--- config.mk ---
export PLATFORM = asap7
export DESIGN_NAME = i8bit_div
export DESIGN_NICKNAME = d
export VERILOG_FILES = /design/src/rtl/i8bit_div_pkg.sv /design/src/rtl/i8bit_div_step.sv /design/src/rtl/i8bit_div.sv
export SDC_FILE = /design/constraint.sdc
export NUM_CORES = 1
export LEC_CHECK = 0
export ABC_CLOCK_PERIOD_IN_PS = 370
export BUFFER_PORTS_ARGS = -buffer_cell BUFx2_ASAP7_75t_R
export CORE_MARGIN = 3
export CORE_UTILIZATION = 45
export CORNER = BC
export CTS_CLUSTER_SIZE = 12
export DETAILED_ROUTE_END_ITERATION = 8
export GPL_ROUTABILITY_DRIVEN = 0
export PLACE_DENSITY = 0.66
export RECOVER_POWER = 25
export SLEW_MARGIN = 20
export SYNTH_ARGS = -nofsm -noshare
export SYNTH_HDL_FRONTEND = slang
export SYNTH_SLANG_ARGS = --single-unit
--- constraint.sdc ---
# times in ps, capacitances in fF
create_clock -name clk -period 370 [get_ports clk]
set_clock_uncertainty 20 [all_clocks]
set_input_delay 37 -clock clk [delete_from_list [all_inputs] [get_ports clk]]
set_output_delay 37 -clock clk [all_outputs]
set_load 0.5 [all_outputs]
--- src/rtl/i8bit_div_pkg.sv ---
// Shared types and constants for the 16/8 restoring divider.
// Optional build macro: DIV_EARLY_OUT_EN (divide-by-zero/overflow skip the iteration phase).
package i8bit_div_pkg;

  typedef enum logic [1:0] {IDLE, CALC, DONE} state_e;

  localparam int DIV_WIDTH = 8;
  localparam int CNT_W     = $clog2(DIV_WIDTH);
  // Wide enough for any practical WIDTH; users slice the low bits.
  localparam logic [63:0] Q_FORCED = '1;

endpackage

--- src/rtl/i8bit_div_step.sv ---
// One combinational restoring step: shift in a dividend bit, subtract if it fits.
module i8bit_div_step #(
  parameter int WIDTH = 8
) (
  input  logic [WIDTH-1:0] part_i,
  input  logic             bit_i,
  input  logic [WIDTH-1:0] div_i,
  output logic [WIDTH-1:0] part_o,
  output logic             qbit_o
);

  logic [WIDTH:0]   sh;
  logic [WIDTH-1:0] diff;

  assign sh     = {part_i, bit_i};
  // The true difference is always below 2^WIDTH when it is taken, so modulo math is exact.
  assign diff   = sh[WIDTH-1:0] - div_i;
  assign qbit_o = sh[WIDTH] | (sh[WIDTH-1:0] >= div_i);
  assign part_o = qbit_o ? diff : sh[WIDTH-1:0];

endmodule

--- src/rtl/i8bit_div.sv ---
// Sequential 16-by-8 unsigned restoring divider with valid/ready handshakes.
// Build option DIV_EARLY_OUT_EN: flagged (dbz/ovf) operations go straight to DONE.
module i8bit_div
  import i8bit_div_pkg::*;
#(
  parameter int WIDTH = DIV_WIDTH
) (
  input  logic             clk,
  input  logic             rst_n,
  input  logic             in_valid,
  output logic             in_ready,
  input  logic [WIDTH-1:0] a_lo,
  input  logic [WIDTH-1:0] a_hi,
  input  logic [WIDTH-1:0] b,
  output logic             out_valid,
  input  logic             out_ready,
  output logic [WIDTH-1:0] q,
  output logic [WIDTH-1:0] r,
  output logic             ovf,
  output logic             dbz
);

  localparam int CW = (WIDTH == DIV_WIDTH) ? CNT_W : $clog2(WIDTH);
  localparam logic [WIDTH-1:0] ONES = Q_FORCED[WIDTH-1:0];

  state_e           state_q, state_d;
  logic [CW-1:0]    cnt_q, cnt_d;
  logic [WIDTH-1:0] part_q, part_d, dvd_q, dvd_d, alo_q, alo_d, b_q, b_d;
  logic [WIDTH-1:0] q_q, q_d, r_q, r_d;
  logic             fovf_q, fovf_d, fdbz_q, fdbz_d, ovf_q, ovf_d, dbz_q, dbz_d;
  logic [WIDTH-1:0] part_nxt;
  logic             q_bit;
  logic             acc_dbz, acc_ovf;

  assign acc_dbz = (b == '0);
  assign acc_ovf = !acc_dbz && (a_hi >= b);

  i8bit_div_step #(.WIDTH(WIDTH)) u_step (
    .part_i (part_q),
    .bit_i  (dvd_q[WIDTH-1]),
    .div_i  (b_q),
    .part_o (part_nxt),
    .qbit_o (q_bit)
  );

  always_comb begin
    state_d = state_q;
    cnt_d   = cnt_q;
    part_d  = part_q;
    dvd_d   = dvd_q;
    alo_d   = alo_q;
    b_d     = b_q;
    fovf_d  = fovf_q;
    fdbz_d  = fdbz_q;
    q_d     = q_q;
    r_d     = r_q;
    ovf_d   = ovf_q;
    dbz_d   = dbz_q;
    case (state_q)
      IDLE: if (in_valid) begin
        part_d  = a_hi;
        dvd_d   = a_lo;
        alo_d   = a_lo;
        b_d     = b;
        cnt_d   = '0;
        fovf_d  = acc_ovf;
        fdbz_d  = acc_dbz;
        state_d = CALC;
`ifdef DIV_EARLY_OUT_EN
        if (acc_dbz || acc_ovf) begin
          state_d = DONE;
          q_d     = ONES;
          r_d     = acc_dbz ? a_lo : '0;
          ovf_d   = acc_ovf;
          dbz_d   = acc_dbz;
        end
`endif
      end
      CALC: begin
        // dvd_q doubles as the quotient accumulator: dividend bits leave at the top,
        // quotient bits enter at the bottom.
        part_d = part_nxt;
        dvd_d  = {dvd_q[WIDTH-2:0], q_bit};
        cnt_d  = cnt_q + CW'(1);
        if (cnt_q == CW'(WIDTH-1)) begin
          state_d = DONE;
          ovf_d   = fovf_q;
          dbz_d   = fdbz_q;
          if (fdbz_q) begin
            q_d = ONES;
            r_d = alo_q;
          end else if (fovf_q) begin
            q_d = ONES;
            r_d = '0;
          end else begin
            q_d = {dvd_q[WIDTH-2:0], q_bit};
            r_d = part_nxt;
          end
        end
      end
      DONE: if (out_ready) state_d = IDLE;
      default: state_d = IDLE;
    endcase
  end

  always_ff @(posedge clk or negedge rst_n) begin
    if (!rst_n) begin
      state_q <= IDLE;
      cnt_q   <= '0;
      part_q  <= '0;
      dvd_q   <= '0;
      alo_q   <= '0;
      b_q     <= '0;
      fovf_q  <= 1'b0;
      fdbz_q  <= 1'b0;
      q_q     <= '0;
      r_q     <= '0;
      ovf_q   <= 1'b0;
      dbz_q   <= 1'b0;
    end else begin
      state_q <= state_d;
      cnt_q   <= cnt_d;
      part_q  <= part_d;
      dvd_q   <= dvd_d;
      alo_q   <= alo_d;
      b_q     <= b_d;
      fovf_q  <= fovf_d;
      fdbz_q  <= fdbz_d;
      q_q     <= q_d;
      r_q     <= r_d;
      ovf_q   <= ovf_d;
      dbz_q   <= dbz_d;
    end
  end

  assign in_ready  = (state_q == IDLE);
  assign out_valid = (state_q == DONE);
  assign q         = q_q;
  assign r         = r_q;
  assign ovf       = ovf_q;
  assign dbz       = dbz_q;

endmodule
Word level (Yosys, flattened, before mapping)
Index checks and enable logic that the tools add are counted.
- register bits after elaboration: 57
- bits of input ports: 28
- logic and storage cells: 47
- add/sub/neg operators: 2
- magnitude comparators: 2
- eq/ne operators: 6
- muxes and demuxes: 15
- bitwise gates (word level): 1
- reduce and logical (&&, ||, !) cells: 9
- operators by type and width (cell ; count):
    2-to-1 mux 8 bit ; 7
    case mux 8 bit (2 select lines) ; 2
    greater-or-equal comparator 8 bit ; 2
    logical NOT 8 bit ; 1
    subtractor 8 bit ; 1
    2-to-1 mux 2 bit ; 3
    case mux 2 bit (3 select lines) ; 1
    case mux 3 bit (2 select lines) ; 1
    AND reduction 2 bit ; 3
    != test 2 bit (second input constant) ; 2
    adder 3 x 1 -> 3 bit (second input constant) ; 1
    equality test 3 bit (second input constant) ; 1
    2-to-1 mux 3 bit ; 1
    AND reduction 3 bit ; 1
    equality test 2 x 1 -> 1 bit (second input constant) ; 1
    equality test 2 bit (second input constant) ; 1
    logical NOT 2 bit ; 1
    != test 2 x 1 -> 1 bit (second input constant) ; 1
    nonzero test 2 bit ; 1
    logical AND 1 bit ; 1
    logical NOT 1 bit ; 1
    bitwise OR 1 bit ; 1

Depth between registers and ports, before layout
- depth in word-level cells: 5
- depth in mapped cells: 11
- gate-level depth less buffers: 11

Modules after synthesis
From an unflattened synthesis, not the netlist that was laid out.
- cell total of the unflattened synthesis: 373
- area, all modules: 51.015 um2
- by module, submodules not included (module ; times used ; cells an instance ; area an instance (um2) ; sequential area each (um2)):
    i8bit_div ; 1 ; 294 ; 42.369 ; 21.608
    i8bit_div_step ; 1 ; 79 ; 8.646 ; 0.000

Least setup slack after synthesis
No wires, ideal clock.
- path type: reg2reg
- start point: register dvd_q[7]
- end point: register part_q[5]
- setup time: 14.7 ps
- arrival time: 227.5 ps
- data required time: 335.3 ps
- setup slack: 107.9 ps
- cell stages (with the launch flop): 11
- path buffers: 0
- cell sequence: DFFASRHQNx1 -> AND2x2 -> FAx1 -> INVx1 -> FAx1 -> AO21x1 -> AO22x1 -> XNOR2x2 -> AND2x2 -> XNOR2x1 -> OA21x2
- longest elaborated chain between the ends: 4
- elaborated cells on any way between the ends: 5
- classes of those cells: 1 x add/sub; 1 x order compare; 2 x mux; 1 x bitwise
- RTL lines (element ; line ; source):
    start: declaration ; i8bit_div.sv:28 ; logic [WIDTH-1:0] part_q, part_d, dvd_q, dvd_d, alo_q, alo_d, b_q, b_d;
    start signal: assignment ; i8bit_div.sv:124 ; dvd_q <= dvd_d;
    greater-or-equal comparator 8 bit ; i8bit_div_step.sv:18 ; assign qbit_o = sh[WIDTH] | (sh[WIDTH-1:0] >= div_i);
    bitwise OR 1 bit ; i8bit_div_step.sv:18 ;
    2-to-1 mux 8 bit * ; i8bit_div_step.sv:19 ; assign part_o = qbit_o ? diff : sh[WIDTH-1:0];
    case mux 8 bit (2 select lines) * ; i8bit_div.sv:59 ; case (state_q)
    end signal: assignment ; i8bit_div.sv:123 ; part_q <= part_d;
    end: declaration ; i8bit_div.sv:28 ;
Every way passes the cells marked *; elsewhere a longest branch is shown, timed or not.
A chain may end at the register's enable or synchronous reset.

Worst setup path in the final report
Same ends and word-level chain as after synthesis.

==> out/qor.yml <==
status: "complete, no violations"
htreeDepth: 3
path_clk_slew_ps: 20
post-route-drc-count: 0
critPathMaxFanout: 3
cts_root_buf: "BUFx2"
synth-async-reset-ratio: 1.00
end_kind: "register"
ys.flop_type: "DFFASRHQNx1"
cts_resized: 0
clk_latency_ps: 45
clock-sinks: 57
timing.hold.ws_ps: 3.64
finalPower_mw: 1.54
drive_gt1_frac: 0.355
tightest_slew_ps: 203
die_w_um: 16.3
die_area_um2: 266
reg2reg_slack_ps: 95
grt_pass1_vias: 3321
seqCellArea_um2: 21.6
m2Wirelength_um: 386
viasPerCell: 6.49
pwr_density_cell_mw_per_mm2: 26300
postCtsSetupBuffers: 0
clock_path_buffers: 2
period_share: 0.744
arrival_ps: 286
core_um2: 102
setup_viol: 0
yosysWarnings: 1
fin_nets: 500
routed_wl_um: 1050
yosysUniqueCellTypes: 35
initial_utilization: 0.466
grt_pass1_wl_um: 1670
grt_overflow: 0
grt_max_degree: 58
rsz0062_at_grt: "false"
multiInputGateArea_um2: 22.5
critPathKind: "register to register"
hpwl_um: 793
max-cap-violations: 0
max_freq_mhz: 3630
startpoint: "dvd_q[7]"
wl_m3_um: 475
numPortBuffers: 47
dr_wl_m4_um: 124
io_pins: 48
min_period_ps: 275
die_h_um: 16.3
rr_startpoint: "dvd_q[7]"
area_growth_pct: 22.4
r2r-end: "part_q[5]"
diodes: 0
first_pass_iters: 2
ys_seq_area_frac: 0.453
syn_area_per_cell_um2: 0.143
cts_inserted_buffers: 9
synthCells: 333
layout.cells.most_common: "BUFx2"
drv_slew: 0
synth_area_um2: 47.7
worstPathRequired_ps: 381
slew_headroom: 0.364
hold_buffers: 35
leakage_nw: 27.7
rows: 37
reg2regPathDepth: 10
hold_viol_final: 0
cts_tree: "built"
grt_usage: 0.0488
yosys_register_bits: 57
peakVddDrop_mv: 8.10
fillers: 577
finish.utilization: 0.570
layout_common_cells: "BUFx2, DFFASRHQNx1, TIEHIx1, INVx1, AO21x1"
hold_path_class: "input pin to async pin"
dr.first_iter.drc_count: 64
wire_per_inst_um: 1.93
vias: 3552
setup_tns_ps: 0
ant_nets: 0
startpoint_type: "register"
-- flip-flops by register name, summed over array words and instances (netlist names) --
signal   flops
q            8
fdbz_q       1
cnt_q        3
dvd_q        8
dbz          1
b_q          8
alo_q        8
state_q      2
part_q       8
ovf          1
fovf_q       1
r            8
-- area by class of cell --
type                    count  area share
clock inverters             3     0.00374
tie cells                  57      0.0427
multi-input cells         210       0.386
well taps                  74      0.0369
repair buffers             86       0.108
inverters                  49      0.0377
flip-flops and latches     57       0.370
clock buffers              11      0.0155
-- worst max-delay path, cell delays in order (launching register included) --
cell	delay, ps
DFFASRHQNx1	54
AND2x2	23
FAx1	19
INVx1	13
FAx1	24
AO21x1	19
AO22x1	18
XNOR2x2	21
AND2x2	16
XNOR2x1	17
OA21x2	19
-- worst max path at each step --
stage / endpoint / slack [ps]
2_1_floorplan: part_q[5] / 108
3_3_place_gp: part_q[5] / 102
3_5_place_dp: part_q[5] / 99
4_1_cts: part_q[5] / 95
5_1_grt: part_q[5] / 85
6_report: part_q[5] / 95
-- metal layers --
metal,track usage,part of all wire,vias to the layer above
M2,0.106,0.37,1956
M5,0.0241,0.065,0
M1,-,-,1337
M7,0,0,-
M3,0.0878,0.45,214
M6,0,0,0
M4,0.0229,0.12,45
-- stage by stage --
step / worst slack [ps] / instances / instance area (um2)
5_1_grt: 85.4 / 547 / 58.4
3_3_place_gp: 102 / 497 / 54.7
6_report: 94.7 / 547 / 58.4
4_1_cts: 94.9 / 546 / 58.3
3_5_place_dp: 98.6 / 497 / 54.7
2_1_floorplan: 108 / 389 / 50.2
-- power by group --
group          internal, mW  switching, mW  total [mW]
Clock                0.0518         0.0852       0.137
Combinational         0.481          0.393       0.874
Sequential            0.399          0.125       0.524
-- cells in the mapped netlist (all sizes together), types with 4 or more instances --
cell type	instances	area [um2]
OR3	15	1.31
AO21	41	3.60
DFFASRHQN	57	21.6
MAJ	4	0.525
AOI21	10	1.17
OAI21	12	1.40
OA21	19	1.94
AO22	5	0.656
OA211	12	1.40
AO221	4	0.583
XNOR2	7	1.17
NOR2	22	1.92
NAND2	14	1.22
AND2	14	1.28
BUF	16	1.36
AOI22	10	1.46
OR4	4	0.408
INV	49	2.20
-- logic make-up after synthesis --
| logic type | count (synthesis) | synth area share |
|---|---|---|
| DFF | 57 | 0.453 |
| and+or+nand+nor | 76 | 0.142 |
| buffers and inverters | 65 | 0.0745 |
| AOI/OAI and AO/OA | 118 | 0.276 |
| adders and majority gates | 6 | 0.0195 |
| other | 1 | 0.000916 |
| xor gates and xnor gates | 10 | 0.0345 |
Power figures use the tool's default switching activity.
